## config.mk

```make
export PLATFORM = asap7
export DESIGN_NAME = main_memory_bus_arbiter_flat
export DESIGN_NICKNAME = d
export VERILOG_FILES = /design/src/rtl/main_memory_bus_arbiter_pkg.sv /design/src/rtl/main_memory_bus_arbiter_if.sv /design/src/rtl/main_memory_bus_arbiter_rr_priority_select.sv /design/src/rtl/main_memory_bus_arbiter.sv /design/src/flat_wrapper.sv
export SDC_FILE = /design/constraint.sdc
export NUM_CORES = 1
export LEC_CHECK = 0
export ABC_AREA = 1
export BUFFER_PORTS_ARGS = -buffer_cell BUFx2_ASAP7_75t_R
export CAP_MARGIN = 20
export CORE_AREA = 1.2 1.2 16.4 16.6
export CORNER = TC
export CTS_CLUSTER_SIZE = 24
export DETAILED_ROUTE_END_ITERATION = 8
export DIE_AREA = 0 0 17.6 17.8
export SLEW_MARGIN = 20
export SYNTH_ARGS = -nofsm -noshare
export SYNTH_HDL_FRONTEND = slang
export SYNTH_SLANG_ARGS = --single-unit
```

## constraint.sdc

```tcl
# times in ps, capacitances in fF
create_clock -name clock -period 479 [get_ports clock]
set_input_delay 47.9 -clock clock [delete_from_list [all_inputs] [get_ports clock]]
set_output_delay 47.9 -clock clock [all_outputs]
set_load 2 [all_outputs]
```

## src/rtl/main_memory_bus_arbiter_pkg.sv

```systemverilog
// Shared encodings and helpers for the main-memory bus arbiter slice.
// Message encodings mirror the cache hierarchy's shared parameter set.
package main_memory_bus_arbiter_pkg;

  localparam int DEF_STATUS_BITS    = 2;
  localparam int DEF_COHERENCE_BITS = 2;
  localparam int DEF_OFFSET_BITS    = 2;
  localparam int DEF_DATA_WIDTH     = 8;
  localparam int DEF_ADDRESS_WIDTH  = 12;
  localparam int DEF_MSG_BITS       = 3;
  localparam int DEF_NUM_CACHES     = 4;

  typedef logic [2:0] msg_t;

  // Request-side and response-side codes share the same 3-bit space.
  localparam msg_t NO_REQ    = 3'd0;
  localparam msg_t R_REQ     = 3'd1;
  localparam msg_t WB_REQ    = 3'd2;
  localparam msg_t FLUSH     = 3'd3;
  localparam msg_t INVLD     = 3'd4;
  localparam msg_t WS_BCAST  = 3'd5;
  localparam msg_t RFO_BCAST = 3'd6;
  localparam msg_t NO_FLUSH  = 3'd7;
  localparam msg_t MEM_READY = 3'd1;
  localparam msg_t M_RECV    = 3'd2;
  localparam msg_t REQ_FLUSH = 3'd3;

  function automatic int log2(input int value);
    int result;
    result = 1;
    for (int i = 1; i < 31; i++) begin
      if ((1 << i) < value) result = i + 1;
    end
    return result;
  endfunction

  function automatic logic isRequest(input msg_t msg);
    return (msg == R_REQ) || (msg == WB_REQ) || (msg == FLUSH) || (msg == INVLD);
  endfunction

  // Reads/writebacks finish on MEM_READY; flushes/invalidates finish on M_RECV.
  function automatic logic isComplete(input msg_t req, input msg_t resp);
    return (((req == R_REQ) || (req == WB_REQ)) && (resp == MEM_READY)) ||
           (((req == FLUSH) || (req == INVLD)) && (resp == M_RECV));
  endfunction

endpackage

```

## src/rtl/main_memory_bus_arbiter_if.sv

```systemverilog
// Bundle of per-lane cache signals, the memory port and the grant status.
// The slave modport is the arbiter's view; master is the environment's view.
interface main_memory_bus_arbiter_if
  import main_memory_bus_arbiter_pkg::*;
#(
  parameter int STATUS_BITS    = DEF_STATUS_BITS,
  parameter int COHERENCE_BITS = DEF_COHERENCE_BITS,
  parameter int OFFSET_BITS    = DEF_OFFSET_BITS,
  parameter int DATA_WIDTH     = DEF_DATA_WIDTH,
  parameter int ADDRESS_WIDTH  = DEF_ADDRESS_WIDTH,
  parameter int MSG_BITS       = DEF_MSG_BITS,
  parameter int NUM_CACHES     = DEF_NUM_CACHES
);
  localparam int BUS_WIDTH = STATUS_BITS + COHERENCE_BITS + DATA_WIDTH * (1 << OFFSET_BITS);
  localparam int GW        = log2(NUM_CACHES);

  logic [NUM_CACHES*MSG_BITS-1:0]      cache_msg_in;
  logic [NUM_CACHES*ADDRESS_WIDTH-1:0] cache_address_in;
  logic [NUM_CACHES*BUS_WIDTH-1:0]     cache_data_in;
  logic [NUM_CACHES*MSG_BITS-1:0]      cache_msg_out;
  logic [NUM_CACHES*BUS_WIDTH-1:0]     cache_data_out;
  logic [NUM_CACHES*ADDRESS_WIDTH-1:0] cache_address_out;
  logic [MSG_BITS-1:0]                 mem_msg_out;
  logic [ADDRESS_WIDTH-1:0]            mem_address_out;
  logic [BUS_WIDTH-1:0]                mem_data_out;
  logic [MSG_BITS-1:0]                 mem_msg_in;
  logic [ADDRESS_WIDTH-1:0]            mem_address_in;
  logic [BUS_WIDTH-1:0]                mem_data_in;
  logic                                grant_valid;
  logic [GW-1:0]                       grant_id;

  modport master (
    output cache_msg_in, cache_address_in, cache_data_in,
    output mem_msg_in, mem_address_in, mem_data_in,
    input  cache_msg_out, cache_data_out, cache_address_out,
    input  mem_msg_out, mem_address_out, mem_data_out,
    input  grant_valid, grant_id
  );

  modport slave (
    input  cache_msg_in, cache_address_in, cache_data_in,
    input  mem_msg_in, mem_address_in, mem_data_in,
    output cache_msg_out, cache_data_out, cache_address_out,
    output mem_msg_out, mem_address_out, mem_data_out,
    output grant_valid, grant_id
  );

endinterface

```

## src/rtl/main_memory_bus_arbiter_rr_priority_select.sv

```systemverilog
// Round-robin pick: first requesting lane at or after the pointer, wrapping.
// Purely combinational; the pointer itself is held by the caller.
module rr_priority_select
  import main_memory_bus_arbiter_pkg::*;
#(
  parameter  int NUM_CACHES = DEF_NUM_CACHES,
  localparam int GW         = log2(NUM_CACHES)
) (
  input  logic [NUM_CACHES-1:0] i_req,
  input  logic [GW-1:0]         i_ptr,
  output logic [GW-1:0]         o_grant,
  output logic                  o_valid
);

  logic [GW:0] w_idx;

  // Scan farthest-first so the lane closest to the pointer is the last write.
  always_comb begin
    o_grant = '0;
    o_valid = 1'b0;
    w_idx   = '0;
    for (int k = NUM_CACHES - 1; k >= 0; k--) begin
      w_idx = {1'b0, i_ptr} + (GW+1)'(k);
      if (w_idx >= (GW+1)'(NUM_CACHES)) w_idx = w_idx - (GW+1)'(NUM_CACHES);
      if (i_req[w_idx[GW-1:0]]) begin
        o_grant = w_idx[GW-1:0];
        o_valid = 1'b1;
      end
    end
  end

endmodule

```

## src/rtl/main_memory_bus_arbiter.sv

```systemverilog
// Serialises per-cache memory lanes onto one main-memory port, round-robin,
// and routes memory responses back to the owning lane only.
module main_memory_bus_arbiter
  import main_memory_bus_arbiter_pkg::*;
#(
  parameter int STATUS_BITS    = DEF_STATUS_BITS,
  parameter int COHERENCE_BITS = DEF_COHERENCE_BITS,
  parameter int OFFSET_BITS    = DEF_OFFSET_BITS,
  parameter int DATA_WIDTH     = DEF_DATA_WIDTH,
  parameter int ADDRESS_WIDTH  = DEF_ADDRESS_WIDTH,
  parameter int MSG_BITS       = DEF_MSG_BITS,
  parameter int NUM_CACHES     = DEF_NUM_CACHES
) (
  input  logic                          clock,
  input  logic                          reset,
  main_memory_bus_arbiter_if.slave      bus
);

  localparam int BUS_WIDTH = STATUS_BITS + COHERENCE_BITS + DATA_WIDTH * (1 << OFFSET_BITS);
  localparam int GW        = log2(NUM_CACHES);

  typedef enum logic [1:0] {ST_IDLE, ST_SERVE, ST_RELEASE} state_t;

  state_t                   r_state;
  state_t                   w_nextState;
  logic [GW-1:0]            r_grantId;
  logic [GW-1:0]            w_nextGrantId;
  logic                     r_grantValid;
  logic                     w_nextGrantValid;
  logic [GW-1:0]            r_rrPtr;
  logic [GW-1:0]            w_nextRrPtr;
  logic [GW-1:0]            w_ptrAfterOwner;
  logic [GW-1:0]            w_selId;
  logic                     w_selValid;
  logic [NUM_CACHES-1:0]    w_reqVec;
  logic [MSG_BITS-1:0]      w_ownMsg;
  logic [ADDRESS_WIDTH-1:0] w_ownAddress;
  logic [BUS_WIDTH-1:0]     w_ownData;

  always_comb begin
    w_reqVec = '0;
    for (int i = 0; i < NUM_CACHES; i++) begin
      w_reqVec[i] = isRequest(bus.cache_msg_in[i*MSG_BITS +: MSG_BITS]);
    end
  end

  assign w_ownMsg        = bus.cache_msg_in[r_grantId*MSG_BITS +: MSG_BITS];
  assign w_ownAddress    = bus.cache_address_in[r_grantId*ADDRESS_WIDTH +: ADDRESS_WIDTH];
  assign w_ownData       = bus.cache_data_in[r_grantId*BUS_WIDTH +: BUS_WIDTH];
  assign w_ptrAfterOwner = (r_grantId == GW'(NUM_CACHES - 1)) ? '0 : r_grantId + 1'b1;

  rr_priority_select #(.NUM_CACHES(NUM_CACHES)) u_rrSelect (
    .i_req   (w_reqVec),
    .i_ptr   (r_rrPtr),
    .o_grant (w_selId),
    .o_valid (w_selValid)
  );

  always_ff @(posedge clock) begin
    if (!reset) begin
      r_state      <= ST_IDLE;
      r_grantId    <= '0;
      r_grantValid <= 1'b0;
      r_rrPtr      <= '0;
    end else begin
      r_state      <= w_nextState;
      r_grantId    <= w_nextGrantId;
      r_grantValid <= w_nextGrantValid;
      r_rrPtr      <= w_nextRrPtr;
    end
  end

  // A drop of the owner's request outranks a completion seen in the same cycle.
  always_comb begin
    w_nextState      = r_state;
    w_nextGrantId    = r_grantId;
    w_nextGrantValid = r_grantValid;
    w_nextRrPtr      = r_rrPtr;
    case (r_state)
      ST_IDLE: begin
        if (w_selValid) begin
          w_nextState      = ST_SERVE;
          w_nextGrantId    = w_selId;
          w_nextGrantValid = 1'b1;
        end
      end
      ST_SERVE: begin
        if (!isRequest(w_ownMsg)) begin
          w_nextState      = ST_IDLE;
          w_nextGrantValid = 1'b0;
          w_nextRrPtr      = w_ptrAfterOwner;
        end else if (isComplete(w_ownMsg, bus.mem_msg_in)) begin
          w_nextState = ST_RELEASE;
        end
      end
      ST_RELEASE: begin
        if (w_ownMsg == NO_REQ) begin
          w_nextState      = ST_IDLE;
          w_nextGrantValid = 1'b0;
          w_nextRrPtr      = w_ptrAfterOwner;
        end
      end
      default: begin
        w_nextState      = ST_IDLE;
        w_nextGrantValid = 1'b0;
      end
    endcase
  end

  // Outputs are gated by reset so memory sees NO_REQ while reset is held.
  always_comb begin
    bus.mem_msg_out       = NO_REQ;
    bus.mem_address_out   = '0;
    bus.mem_data_out      = '0;
    bus.cache_msg_out     = {NUM_CACHES{NO_REQ}};
    bus.cache_address_out = '0;
    bus.cache_data_out    = '0;
    if (reset && (r_state == ST_SERVE) && isRequest(w_ownMsg)) begin
      bus.mem_msg_out     = w_ownMsg;
      bus.mem_address_out = w_ownAddress;
      bus.mem_data_out    = w_ownData;
    end
    if (reset && (r_state != ST_IDLE)) begin
      bus.cache_msg_out[r_grantId*MSG_BITS +: MSG_BITS]               = bus.mem_msg_in;
      bus.cache_address_out[r_grantId*ADDRESS_WIDTH +: ADDRESS_WIDTH] = bus.mem_address_in;
      bus.cache_data_out[r_grantId*BUS_WIDTH +: BUS_WIDTH]            = bus.mem_data_in;
    end
  end

  assign bus.grant_valid = r_grantValid;
  assign bus.grant_id    = r_grantId;

endmodule

```

## src/flat_wrapper.sv

```systemverilog
// flat-port wrapper written by rule: the top's interface ports become plain ports
module main_memory_bus_arbiter_flat import main_memory_bus_arbiter_pkg::*;
#(
  parameter int STATUS_BITS    = DEF_STATUS_BITS,
  parameter int COHERENCE_BITS = DEF_COHERENCE_BITS,
  parameter int OFFSET_BITS    = DEF_OFFSET_BITS,
  parameter int DATA_WIDTH     = DEF_DATA_WIDTH,
  parameter int ADDRESS_WIDTH  = DEF_ADDRESS_WIDTH,
  parameter int MSG_BITS       = DEF_MSG_BITS,
  parameter int NUM_CACHES     = DEF_NUM_CACHES
)
  (clock, reset, bus_cache_msg_in, bus_cache_address_in, bus_cache_data_in, bus_mem_msg_in, bus_mem_address_in, bus_mem_data_in, bus_cache_msg_out, bus_cache_data_out, bus_cache_address_out, bus_mem_msg_out, bus_mem_address_out, bus_mem_data_out, bus_grant_valid, bus_grant_id);
  main_memory_bus_arbiter_if #(.STATUS_BITS(STATUS_BITS), .COHERENCE_BITS(COHERENCE_BITS), .OFFSET_BITS(OFFSET_BITS), .DATA_WIDTH(DATA_WIDTH), .ADDRESS_WIDTH(ADDRESS_WIDTH), .MSG_BITS(MSG_BITS), .NUM_CACHES(NUM_CACHES)) bus_i ();
  input  logic clock;
  input  logic reset;
  input wire logic [$bits(bus_i.cache_msg_in)-1:0] bus_cache_msg_in;
  input wire logic [$bits(bus_i.cache_address_in)-1:0] bus_cache_address_in;
  input wire logic [$bits(bus_i.cache_data_in)-1:0] bus_cache_data_in;
  input wire logic [$bits(bus_i.mem_msg_in)-1:0] bus_mem_msg_in;
  input wire logic [$bits(bus_i.mem_address_in)-1:0] bus_mem_address_in;
  input wire logic [$bits(bus_i.mem_data_in)-1:0] bus_mem_data_in;
  output wire logic [$bits(bus_i.cache_msg_out)-1:0] bus_cache_msg_out;
  output wire logic [$bits(bus_i.cache_data_out)-1:0] bus_cache_data_out;
  output wire logic [$bits(bus_i.cache_address_out)-1:0] bus_cache_address_out;
  output wire logic [$bits(bus_i.mem_msg_out)-1:0] bus_mem_msg_out;
  output wire logic [$bits(bus_i.mem_address_out)-1:0] bus_mem_address_out;
  output wire logic [$bits(bus_i.mem_data_out)-1:0] bus_mem_data_out;
  output wire logic [$bits(bus_i.grant_valid)-1:0] bus_grant_valid;
  output wire logic [$bits(bus_i.grant_id)-1:0] bus_grant_id;
  assign bus_i.cache_msg_in = bus_cache_msg_in;
  assign bus_i.cache_address_in = bus_cache_address_in;
  assign bus_i.cache_data_in = bus_cache_data_in;
  assign bus_i.mem_msg_in = bus_mem_msg_in;
  assign bus_i.mem_address_in = bus_mem_address_in;
  assign bus_i.mem_data_in = bus_mem_data_in;
  assign bus_cache_msg_out = bus_i.cache_msg_out;
  assign bus_cache_data_out = bus_i.cache_data_out;
  assign bus_cache_address_out = bus_i.cache_address_out;
  assign bus_mem_msg_out = bus_i.mem_msg_out;
  assign bus_mem_address_out = bus_i.mem_address_out;
  assign bus_mem_data_out = bus_i.mem_data_out;
  assign bus_grant_valid = bus_i.grant_valid;
  assign bus_grant_id = bus_i.grant_id;
  main_memory_bus_arbiter #(.STATUS_BITS(STATUS_BITS), .COHERENCE_BITS(COHERENCE_BITS), .OFFSET_BITS(OFFSET_BITS), .DATA_WIDTH(DATA_WIDTH), .ADDRESS_WIDTH(ADDRESS_WIDTH), .MSG_BITS(MSG_BITS), .NUM_CACHES(NUM_CACHES)) u_core (.clock(clock), .reset(reset), .bus(bus_i));
endmodule
```

### Yosys cells after proc, flatten, opt, wreduce, memory -nomap -nowiden

Index checks and enable logic that the tools add are counted.

* register bits: 7

* multipliers: 3
* reductions and logical operators: 30
* muxes and demuxes: 39
* magnitude comparators: 8
* add/subtract/negate cells: 11
* shift operators: 9
* equality and inequality tests: 29
* bitwise logic cells: 3

Operators with widths (count)
* $and 144x144->144: 1
* $mux 144: 1
* $shift 36x34->144 const A: 1
* $shiftx 144x9->36: 1
* $shiftx 36x34->144: 1
* $and 48x48->48: 1
* $mux 48: 1
* $shift 12x34->48 const A: 1
* $shiftx 12x34->48: 1
* $shiftx 48x7->12: 1
* $mux 36: 1
* $neg 4->34: 1
* $neg 6->34: 1
* $neg 8->34: 1
* $shift 3x34->12 const A: 1
* $shiftx 3x34->12: 1
* $eq 3x2->1 const B: 11
* $mux 2: 15
* $mux 12: 2
* $eq 3x1->1 const B: 6
* $logic_or 1x1->1: 17
* $eq 3x3->1 const B: 5
* $and 12x12->12: 1
* $lt 2x3->1 const B: 4
* 26 further kinds: 55

### Logic depth before layout (Yosys ltp)

Gate-level depths: netlist of run 1.

* word-level depth: 12
* gate-level depth with buffers: 11

### Cells and area by module

A second synthesis of run 1 with hierarchy kept.

* cell total of the unflattened synthesis: 595
* area total of the unflattened synthesis: 60.755 µm²

By module, submodules not included
* main_memory_bus_arbiter: times used 1, area each 56.250 µm², sequential area each 2.041 µm², cells each 551
* rr_priority_select: times used 1, area each 4.505 µm², sequential area each 0.000 µm², cells each 44

### Least setup slack after synthesis of run 1

No wires, ideal clock.

* path type: reg2out
* start point: reg u_core.r_grantId[0], in the netlist u_core.bus.grant_id[0]
* end point: out bus_mem_data_out[26]
* stages on the path, launching flop included: 11
* setup slack: 152.5 ps
* arrival time: 278.6 ps
* cells stage by stage: DFFHQNx1 -> BUFx12f -> INVx8 -> NAND2x1 -> AO21x1 -> NAND2x2 -> INVx3 -> XOR2x1 -> NOR2x2 -> BUFx4f -> AND3x1

* longest elaborated chain between the ends: 8

RTL lines
* start, declared: RTL line main_memory_bus_arbiter.sv:26 `logic [GW-1:0] r_grantId;`
* start signal, assigned: RTL line main_memory_bus_arbiter.sv:67 `r_grantId <= w_nextGrantId;`
* branches (longest 7 deep; another with $mul 2x4->6)
* $mux 36 *: RTL line main_memory_bus_arbiter.sv:118 `if (reset && (r_state == ST_SERVE) && isRequest(w_ownMsg)) begin`
* end, declared: RTL line flat_wrapper.sv:27 `output wire logic [$bits(bus_i.mem_data_out)-1:0] bus_mem_data_out;`

Mark *: on every way between the ends.

### Worst setup path in the final report of run 1

* start point: reg u_core.r_grantId[0], in the netlist u_core.bus.grant_id[0]
* end point: out bus_mem_data_out[16]

The elaborated chain is that of the path after synthesis.

==> out/qor.yml, run 1 <==
sta:
  finClkSkew_ps: 1.51
  finalHoldViolCount: 0
  rsz0062_at_grt: "false"
  relSlewSlack_pct: 24.0
  post-route-min-period_ps: 466
  report.final.slew_viol_count: 0
  setup_violations: 0
  tns_ps: 0
  max_freq_mhz: 2150
  tightestPinTransition_ps: 243
  post-route-period-util_pct: 97.3
cts:
  cts_num_sinks: 7
  clkLatencyLatePin_ps: 46
  clk_path_buf_depth: 2
  cts-root-buf: "BUFx4"
  path_clk_slew_ps: 13
  cts_buffers: 3
  h-tree-depth: 1
  cts_tree: "done"
synthesis:
  yosysWarnings: 1
  synth_xor_area_share_pct: 0.548
  ys_seq_elements: 7
  synthSimpleGateAreaFrac_pct: 48.6
  async_flop_share_pct: 0
  synth_top_area_share_pct: 36.2
  synth_nets: 872
  synth_area_um2: 61.2
  yosysSeqAreaShare_pct: 3.34
  synth_compound_area_share_pct: 34.4
  synth_comb_area_leader: "simple AND/OR/NAND/NOR gates"
  postSynthCellCount: 615
  synth.distinct_cells: 27
  synth_common_cells: "253 x AND3x1, 75 x BUFx2, 48 x AO221x1, 48 x AO22x1, 35 x NAND2x1"
  ys.flop_type: "DFFHQNx1"
  synth_fa_ha_area_share_pct: 0
  synth.most_common_cell: "AND3x1"
  ys_top_cells_by_area: "AND3x1 36%, AO221x1 11%, AO22x1 10%, BUFx2 8.9%, OAI21x1 6.3%"
  synth_largest_area_cell: "AND3x1"
  syn_area_per_cell_um2: 0.0995
route:
  drt_iter0_markers: 260
  wl_m4_um: 553
  drtAntennaViolNets: 0
  vias_per_cell: 7.28
  wl_mm: 3.39
  routed-wl-m3_mm: 1.34
  drc: 0
  drt-m2-wl_mm: 1.04
  vias: 8607
  wire_per_inst_um: 2.86
  dr.pass1.iters: 4
pwr:
  total_power_mw: 0.753
  peakVddDrop_mv: 3.81
  p_per_area_nw_per_um2: 7660
  p_leak_nw: 96.0
floorplanning:
  die_x_um: 17.6
  dieArea_um2: 313
  pin_count: 515
  dieHeight_um: 17.8
  start_util_pct: 26.8
  rows: 56
  core_area_um2: 229
min_path:
  worstHoldPathType: "input port to flip-flop"
cells_and_area:
  nets: 1329
  n_antenna_cell: 0
  final_cell_area_um2: 98.3
  final_layout_size_suffix_gt1_share_pct: 52.3
  syn_to_final_growth_pct: 60.7
setup_path:
  worst_ep_arrival_time_ps: 418
  crit_path_top_delay_cell: "DFFHQNx2"
  cp_slowest_stage_delay_ps: 79
  cp-end-kind: "output pin"
  crit_required_ps: 431
  start_kind: "flip-flop"
  crit_type: "flip-flop to output pin"
  cp_max_fo: 51
  path_cells: "BUFx3, NAND2x1, AOI21x1, NOR2x1, NAND2x2, XOR2x1, NOR2x2, BUFx6f, AND3x1, BUFx2"
run:
  max_cap_viol_count: 0
place:
  post_dp_cell_area_um2: 97.4
  gp_congestion: 0.601
  io_buffers: 514
  dp_hpwl_mm: 2.81
grt:
  grt_pass1_vias: 7990
  grt_pass1_wl_mm: 4.80
  grt_overflow: 0
  grt_start_max_net_pins: 101
  grtUsageTotal_pct: 12.3
status:
  status: "finished clean"
final timing paths:
path	start	to	slack [ps]	depth (start not counted)
setup / recovery	u_core.bus.grant_id[0]$_SDFFE_PN0P_	bus_mem_data_out[16]	13	10
hold / removal	reset	u_core.r_state[0]$_SDFFE_PN0P_	34	3
setup reg to reg	u_core.bus.grant_id[0]$_SDFFE_PN0P_	u_core.bus.grant_valid$_SDFFE_PN0P_	132	10
hold reg to reg	u_core.bus.grant_valid$_SDFFE_PN0P_	u_core.bus.grant_valid$_SDFFE_PN0P_	56	1
cells by family (layout without fill, tap and decap cells):
group | count (synthesis) | count (layout)
simple gates | 332 | 332
compound gates | 163 | 163
buf+inv | 111 | 567
flops | 7 | 7
xor+xnor | 2 | 2
worst max-delay path, delay by kind of cell (launching register included):
| family | cells | cell delay (ps) |
|---|---|---|
| flops | 1 | 79 |
| xor+xnor | 1 | 33 |
| simple gates | 5 | 115 |
| compound gates | 1 | 16 |
| buf+inv | 3 | 103 |
flip-flops by register name, indices dropped and copies added, names as in the netlist:
register and flops:
u_core.bus.grant_id 2, u_core.bus.grant_valid 1, u_core.r_state 2, u_core.r_rrPtr 2
power by group:
group	total, mW	internal (mW)	switching, mW
registers	0.0440	0.0312	0.0128
logic	0.689	0.270	0.419
clock network	0.0201	0.0132	0.00688
total	0.753	0.314	0.438
what timing repair did:
item	4_1_cts	5_1_grt
setup endpoints to repair	3	8
setup buffers	0	1
pin swaps	0	0
gates resized for setup	1	1
hold buffers	0	0
cell usage in the layout (no fill, tap or decap), types with 2 or more instances in the layout:
cell      Yosys  layout
NOR3x1        5       5
INVx1        25      25
AO221x1      48      48
AND2x2        8       8
AO22x1       48      48
AND3x1      253     253
BUFx3         1      13
DFFHQNx2      0       2
DFFHQNx1      7       5
NOR2x1       25      25
AOI21x1      27      27
OAI21x1      33      33
AO21x1        4       4
NAND2x1      35      35
NAND2x2       2       2
BUFx4         0       3
NOR2x2        4       4
BUFx2        75     515
BUFx6f        2       7
per-stage QoR:
step                      worst slack (ps)  instances  hold slack, ps  util (%)
after floorplan                        153        615            50.5         -
after global placement                53.9       1177            56.2      42.6
after detailed placement              50.3       1177            55.5      42.6
after CTS                             11.3       1181            32.4      42.8
after global routing                  1.17       1183            34.4      43.0
final                                 13.1       1183            33.5      43.0
area by class of cell:
type,count,area (um^2)
fill,1277,130
multi-input combinational,497,51.2
timing repair buffer,535,40.1
tap,112,3.27
sequential,7,2.07
inverter,28,1.40
clock buffer,4,0.379
routing by layer:
| layer | GRT usage, % | share of wire [%] | vias to the layer above |
|---|---|---|---|
| M1 | - | - | 3210 |
| M2 | 22.6 | 31 | 4181 |
| M3 | 20.3 | 39 | 851 |
| M4 | 9.34 | 16 | 359 |
| M5 | 9.26 | 13 | 6 |
| M6 | 0.120 | 0.089 | 0 |
| M7 | 0 | 0 | - |
Note: power is estimated with default switching activity, not from simulation.
==> run 2, diff against run 1 <==
--- a/config.mk
+++ b/config.mk
@@ -13,6 +13,7 @@
 export CTS_CLUSTER_SIZE = 24
 export DETAILED_ROUTE_END_ITERATION = 8
 export DIE_AREA = 0 0 17.6 17.8
+export SETUP_SLACK_MARGIN = 30.0
 export SLEW_MARGIN = 20
 export SYNTH_ARGS = -nofsm -noshare
 export SYNTH_HDL_FRONTEND = slang
==> run 2 against run 1 <==
Effect of this change: non-clock buffer count grew 3; global-route usage is essentially flat; critical path type unchanged; highest routed layer unchanged; register-to-register slack gained 28 ps.
==> out/qor.yml, run 2 (same netlist as run 1, synthesis figures left out) <==
status:
  status: "finished clean"  # unchanged
pwr:
  p_per_area_nw_per_um2: 7690  # was 7660 nW/um^2
  power_frac_clock_pct: 2.7  # about the same
  peakVddDrop_mv: 3.85  # was 3.81 mV
  combPwrFrac_pct: 91.9  # was 91.5%
  total_power_mw: 0.759  # was 0.753 mW
  p_sw_share_pct: 57.9  # was 58.2%
  p_leak_nw: 96.8  # was 96.0 nW
  p_seq_share_pct: 5.4  # was 5.8%
  switchingPower_mw: 0.439  # was 0.438 mW
  internal_power_mw: 0.320  # was 0.314 mW
place:
  io_buffers: 514  # unchanged
  dp_worst_setup_slack_ps: 50.3  # unchanged
  gp_congestion: 0.601  # unchanged
  post_dp_cell_area_um2: 97.4  # unchanged
  dp_hpwl_mm: 2.81  # unchanged
  dp_cells: 1177  # unchanged
floorplanning:
  pin_count: 515  # unchanged
  core_area_um2: 229  # unchanged
  rows: 56  # unchanged
  die_x_um: 17.6  # unchanged
  start_util_pct: 26.8  # unchanged
  dieHeight_um: 17.8  # unchanged
  dieArea_um2: 313  # unchanged
min_path:
  worstHoldPathType: "input port to flip-flop"  # unchanged
  worstHoldPathCells: 3  # unchanged
  holdCritStartpoint: "reset"  # unchanged
  min_to: "u_core.r_state[0]$_SDFFE_PN0P_"  # unchanged
cells_and_area:
  final_cell_area_um2: 98.8  # was 98.3 um^2
  n_antenna_cell: 0  # unchanged
  layout_commonest_cell: "BUFx2"  # unchanged
  fill_cells: 1283  # was 1277
  syn_to_final_growth_pct: 61.5  # was 60.7%
  final_cells: 1186  # was 1183
  nets: 1332  # was 1329
  final_layout_size_suffix_gt1_share_pct: 52.5  # was 52.3%
  final_cell_mix: "515 x BUFx2, 253 x AND3x1, 48 x AO22x1, 48 x AO221x1, 34 x NAND2x1"  # was 515 x BUFx2, 253 x AND3x1, 48 x AO22x1, 48 x AO221x1, 35 x NAND2x1
  finalCoreUtilization_pct: 43.2  # was 43.0%
grt:
  grt_start_max_net_pins: 101  # unchanged
  grt_use_m2_pct: 22.6  # about the same
  grt_pass1_wl_mm: 4.81  # was 4.80 mm
  grtUsageTotal_pct: 12.3  # about the same
  grt_pass1_vias: 7998  # was 7990
  top_usage_layer: "M2"  # unchanged
  m3_usage_pct: 20.3  # about the same
  grt_overflow: 0  # unchanged
  m4_usage_pct: 9.34  # unchanged
setup_path:
  cp_max_fo: 100  # was 51
  start_kind: "flip-flop"  # unchanged
  r2r_end: "u_core.bus.grant_valid$_SDFFE_PN0P_"  # unchanged
  cp-end-kind: "output pin"  # unchanged
  r2r-start: "u_core.bus.grant_id[0]$_SDFFE_PN0P_"  # unchanged
  worst_ep_arrival_time_ps: 395  # was 418 ps
  crit_required_ps: 431  # about the same
  crit_type: "flip-flop to output pin"  # unchanged
  reg2regPathDepth: 10  # unchanged
  rrSetupSlack_ps: 160  # was 132 ps
sta:
  finalHoldViolCount: 0  # unchanged
  report.final.slew_viol_count: 0  # unchanged
  tns_ps: 0  # unchanged
  fin_hold_ws_ps: 33.3  # was 33.5 ps
  fin_ws_ps: 36.6  # was 13.1 ps
  post-route-period-util_pct: 92.4  # was 97.3%
  tightestPinTransition_ps: 268  # was 243 ps
  post-route-min-period_ps: 442  # was 466 ps
  setup_violations: 0  # unchanged
  rsz0062_at_grt: "false"  # unchanged
  relSlewSlack_pct: 16.3  # was 24.0%
  finClkSkew_ps: 1.56  # was 1.51 ps
  max_freq_mhz: 2260  # was 2150 MHz
cts:
  h-tree-depth: 1  # unchanged
  hold_buffers: 0  # unchanged
  cts_buffers: 3  # unchanged
  clkLatencyLatePin_ps: 46  # about the same
  cts_num_sinks: 7  # unchanged
  path_clk_slew_ps: 14  # was 13 ps
  clk_path_buf_depth: 2  # unchanged
  cts-root-buf: "BUFx4"  # unchanged
  cts_tree: "done"  # unchanged
route:
  drtAntennaViolNets: 0  # unchanged
  vias_per_cell: 7.23  # was 7.28
  vias: 8578  # was 8607
  drt-m2-wl_mm: 1.02  # was 1.04 mm
  drc: 0  # unchanged
  wl_mm: 3.39  # about the same
  drt_iter0_markers: 282  # was 260
  dr.pass1.iters: 4  # unchanged
  wire_per_inst_um: 2.86  # about the same
  wl_m4_um: 557  # was 553 um
  routed-wl-m3_mm: 1.34  # about the same
run:
  max_cap_viol_count: 0  # unchanged
==> run 2: cell count changes in the layout (fill, tap and decap cells not counted) <==
| cell | change |
|---|---|
| NAND2x1 | -1 |
| BUFx8 | +1 |
| NAND2x2 | +1 |
| BUFx3 | +1 |
| BUFx4f | +1 |
==> run 2: worst max path at each step <==
stage                                                    from              endpoint  depth (start not counted)
after floorplan           u_core.bus.grant_id[0]$_SDFFE_PN0P_  bus_mem_data_out[26]                         10
after global placement    u_core.bus.grant_id[0]$_SDFFE_PN0P_    bus_mem_msg_out[1]                         11
after detailed placement  u_core.bus.grant_id[0]$_SDFFE_PN0P_    bus_mem_msg_out[0]                         11
after CTS                 u_core.bus.grant_id[1]$_SDFFE_PN0P_    bus_mem_msg_out[0]                         10
after global routing      u_core.bus.grant_id[0]$_SDFFE_PN0P_  bus_mem_data_out[16]                         10
final                     u_core.bus.grant_id[0]$_SDFFE_PN0P_  bus_mem_data_out[31]                          8
==> run 2: timing repair <==
item / in CTS / in global routing
endpoints found under the hold margin: 0 / 0
gates cloned: 0 / 0
gates resized for setup: 2 / 3
setup buffers: 1 / 3
endpoints found under the setup margin: 51 / 17
==> run 2: critical path: stages, from the launching register on <==
cell and delay [ps]:
DFFHQNx2 64, BUFx6f 27, INVx8 12, NOR2x2 13
BUFx6f 32, AO22x1 66, AO221x1 32, AND3x1 16
BUFx2 23
==> run 2: power by group through the flow <==
stage,Sequential [mW],Clock [mW],Combinational (mW)
after CTS,0.0420,0.0202,0.690
after global placement,0.0444,0,0.685
final,0.0413,0.0202,0.698
after detailed placement,0.0445,0,0.684
after global routing,0.0418,0.0209,0.732
after floorplan,0.0355,0,0.549
==> run 2: cell type report <==
class,instances,area [um^2],area share (%)
clock buffers,4,0.379,0.384
flip-flops and latches,7,2.07,2.10
well taps,112,3.27,3.31
multi-input cells,497,51.2,51.9
repair buffers,538,40.4,40.9
inverters,28,1.40,1.42
==> run 2: per-layer routing <==
layer | vias up | part of all wire, %
M1 | 3216 | -
M2 | 4142 | 30
M3 | 849 | 40
M4 | 367 | 16
M5 | 4 | 14
M6 | 0 | 0.088
M7 | - | 0
==> run 3, diff against run 2 <==
--- a/config.mk
+++ b/config.mk
@@ -5,14 +5,13 @@
 export SDC_FILE = /design/constraint.sdc
 export NUM_CORES = 1
 export LEC_CHECK = 0
-export ABC_AREA = 1
 export BUFFER_PORTS_ARGS = -buffer_cell BUFx2_ASAP7_75t_R
 export CAP_MARGIN = 20
-export CORE_AREA = 1.2 1.2 16.4 16.6
+export CORE_AREA = 1.2 1.2 16.5 16.7
 export CORNER = TC
 export CTS_CLUSTER_SIZE = 24
 export DETAILED_ROUTE_END_ITERATION = 8
-export DIE_AREA = 0 0 17.6 17.8
+export DIE_AREA = 0 0 17.7 17.9
 export SETUP_SLACK_MARGIN = 30.0
 export SLEW_MARGIN = 20
 export SYNTH_ARGS = -nofsm -noshare
==> run 3 against run 2 <==
Effect of this change: sequential share of layout area decreased by 0.063 points; worst hold slack improved by 18 ps; combinational power decreased by 50%; global-route usage decreased by 0.73 points; critical path depth unchanged; via count decreased by 7.9%; first-iteration DRC count decreased by 58%; largest cell class unchanged.
==> out/qor.yml, run 3 <==
synthesis:
  synth.distinct_cells: 33  # was 27
  syn_area_per_cell_um2: 0.0947  # was 0.0995 um^2
  yosysWarnings: 1  # unchanged
  yosysSeqAreaShare_pct: 3.21  # was 3.34%
  ys_seq_elements: 7  # unchanged
  ys.flop_type: "DFFHQNx1"  # unchanged
  postSynthCellCount: 671  # was 615
  synth.most_common_cell: "AND2x2"  # was AND3x1
  synth_common_cells: "307 x AND2x2, 106 x AO21x1, 55 x BUFx2, 55 x OA211x2, 53 x OR2x2"  # was 253 x AND3x1, 75 x BUFx2, 48 x AO221x1, 48 x AO22x1, 35 x NAND2x1
  synth_nets: 928  # was 872
  synth_area_um2: 63.5  # was 61.2 um^2
  async_flop_share_pct: 0  # unchanged
  ys_top_cells_by_area: "AND2x2 42%, AO21x1 15%, OA211x2 10%, OR2x2 7.3%, BUFx2 6.3%"  # was AND3x1 36%, AO221x1 11%, AO22x1 10%, BUFx2 8.9%, OAI21x1 6.3%
  synth_top_area_share_pct: 42.3  # was 36.2%
  synth_largest_area_cell: "AND2x2"  # was AND3x1
floorplanning:
  start_util_pct: 27.6  # was 26.8%
  die_x_um: 17.7  # was 17.6 um
  pin_count: 515  # unchanged
  dieHeight_um: 17.9  # was 17.8 um
  dieArea_um2: 317  # was 313 um^2
  rows: 56  # unchanged
  core_area_um2: 230  # was 229 um^2
route:
  dr.pass1.iters: 3  # was 4
  drc: 0  # unchanged
  drt_iter0_markers: 119  # was 282
  drtAntennaViolNets: 0  # unchanged
  vias_per_cell: 6.28  # was 7.23
  wire_per_inst_um: 2.58  # was 2.86 um
  wl_mm: 3.24  # was 3.39 mm
  vias: 7901  # was 8578
cts:
  cts_num_sinks: 7  # unchanged
  cts_tree: "done"  # unchanged
  cts-root-buf: "BUFx4"  # unchanged
  h-tree-depth: 1  # unchanged
  cts_buffers: 3  # unchanged
  clk_path_buf_depth: 2  # unchanged
  hold_buffers: 0  # unchanged
  path_clk_slew_ps: 15  # was 14 ps
  clkLatencyLatePin_ps: 48  # was 46 ps
min_path:
  holdCritStartpoint: "reset"  # unchanged
  worstHoldPathType: "input port to flip-flop"  # unchanged
cells_and_area:
  nets: 1404  # was 1332
  n_antenna_cell: 0  # unchanged
  layout_commonest_cell: "BUFx2"  # unchanged
  syn_to_final_growth_pct: 60.3  # was 61.5%
  final_layout_size_suffix_gt1_share_pct: 85.3  # was 52.5%
  fill_cells: 1334  # was 1283
  final_cell_mix: "515 x BUFx2, 307 x AND2x2, 106 x AO21x1"  # was 515 x BUFx2, 253 x AND3x1, 48 x AO22x1, 48 x AO221x1, 34 x NAND2x1
  finalCoreUtilization_pct: 44.2  # was 43.2%
sta:
  setup_violations: 0  # unchanged
  tightestPinTransition_ps: 194  # was 268 ps
  tns_ps: 0  # unchanged
  post-route-period-util_pct: 91.6  # was 92.4%
  rsz0062_at_grt: "true"  # was false
  max_freq_mhz: 2280  # was 2260 MHz
  finClkSkew_ps: 2.45  # was 1.56 ps
  finalHoldViolCount: 0  # unchanged
  post-route-min-period_ps: 439  # was 442 ps
  report.final.slew_viol_count: 0  # unchanged
  relSlewSlack_pct: 39.2  # was 16.3%
pwr:
  peakVddDrop_mv: 1.47  # was 3.85 mV
  p_leak_nw: 119  # was 96.8 nW
  p_per_area_nw_per_um2: 3870  # was 7690 nW/um^2
setup_path:
  cp_num_buf_inv: 3  # was 4
  start_kind: "flip-flop"  # unchanged
  r2r-start: "u_core.bus.grant_id[1]$_SDFFE_PN0P_"  # was u_core.bus.grant_id[0]$_SDFFE_PN0P_
  crit_path_top_delay_cell: "DFFHQNx2"  # was AO22x1
  cp-end-kind: "output pin"  # unchanged
  cp_slowest_stage_delay_ps: 77  # was 66 ps
  critPathLaunch: "u_core.bus.grant_id[0]$_SDFFE_PN0P_"  # unchanged
  cp_max_fo: 13  # was 100
  crit_family: "flip-flops"  # was compound AO/OA/AOI/OAI gates
  path_cells: "INVx3, BUFx4f, AO211x2, AND2x2, XOR2x2, AND3x4, OA211x2, BUFx2"  # was BUFx6f, INVx8, NOR2x2, BUFx6f, AO22x1, AO221x1, AND3x1, BUFx2
  worst_ep_arrival_time_ps: 391  # was 395 ps
  crit_required_ps: 431  # about the same
  crit_type: "flip-flop to output pin"  # unchanged
grt:
  grt_overflow: 0  # unchanged
  grt_pass1_wl_mm: 4.61  # was 4.81 mm
  grt_start_max_net_pins: 97  # was 101
  grtUsageTotal_pct: 11.5  # was 12.3%
  grt_pass1_vias: 7436  # was 7998
place:
  dp_hpwl_mm: 2.76  # was 2.81 mm
  io_buffers: 514  # unchanged
  gp_congestion: 0.607  # was 0.601
run:
  max_cap_viol_count: 0  # unchanged
status:
  status: "finished clean"  # unchanged
run 3: timing repair:
item,in CTS,in global routing
cloned,1,2
setup buffers,2,4
setup endpoints to repair,51,79
pin swaps,1,1
gates resized for setup,1,5
run 3: worst reg2reg max path, delay by kind of cell, from the launching register on:
family | cells | stage delay (ps)
buf+inv | 2 | 65
flops | 1 | 72
compound gates | 4 | 136
simple gates | 1 | 49
run 3: power breakdown:
group	switching [mW]	internal (mW)	total, mW
sequential	0.00443	0.0229	0.0273
combinational	0.161	0.185	0.346
clock	0.00759	0.0132	0.0208
total	0.173	0.221	0.394
run 3: path summary, 6_finish.rpt:
| path | to | slack (ps) | cells past startpoint |
|---|---|---|---|
| setup reg to reg | u_core.r_state[0]$_SDFFE_PN0P_ | 141 | 7 |
| hold reg to reg | u_core.bus.grant_valid$_SDFFE_PN0P_ | 84 | 3 |
| setup / recovery | bus_mem_address_out[11] | 40 | 8 |
| hold / removal | u_core.bus.grant_valid$_SDFFE_PN0P_ | 51 | 2 |
run 3: logic make-up after synthesis:
kind of cell	after synthesis	share of synthesized area (%)
simple gates	393	54.7
compound gates	185	30.7
buf+inv	76	8.84
xor+xnor	10	2.55
flops	7	3.21
run 3: cell type report:
| class | instances | area [um^2] | share of cell area, % |
|---|---|---|---|
| tap | 112 | 3.27 | 3.21 |
| inverter | 14 | 0.671 | 0.658 |
| sequential | 7 | 2.07 | 2.03 |
| multi-input combinational | 591 | 56.3 | 55.3 |
| timing repair buffer | 530 | 39.2 | 38.5 |
| clock buffer | 4 | 0.379 | 0.372 |
run 3: routing by layer:
| layer | routed length (um) | up-vias | GRT usage [%] | part of all wire, % |
|---|---|---|---|---|
| M1 | - | 3183 | - | - |
| M2 | 1010 | 3774 | 20.7 | 31 |
| M3 | 1330 | 704 | 20.8 | 41 |
| M4 | 595 | 230 | 9.95 | 18 |
| M5 | 302 | 6 | 5.87 | 9.3 |
| M6 | 0 | 4 | 0 | 0 |
| M7 | 0 | - | 0 | 0 |
run 3: stage by stage:
| stage | total power [mW] | hold slack (ps) | instances | area (um^2) | setup slack, ps |
|---|---|---|---|---|---|
| floorplan | 0.274 | 77.2 | 671 | 63.5 | 144 |
| global placement | 0.362 | 82.5 | 1245 | 100 | 65.1 |
| detailed placement | 0.362 | 83.7 | 1245 | 100 | 55.6 |
| CTS | 0.387 | 44.6 | 1252 | 101 | 30.3 |
| global route | 0.413 | 52.1 | 1258 | 102 | 26.4 |
| finish | 0.394 | 51.5 | 1258 | 102 | 40.0 |
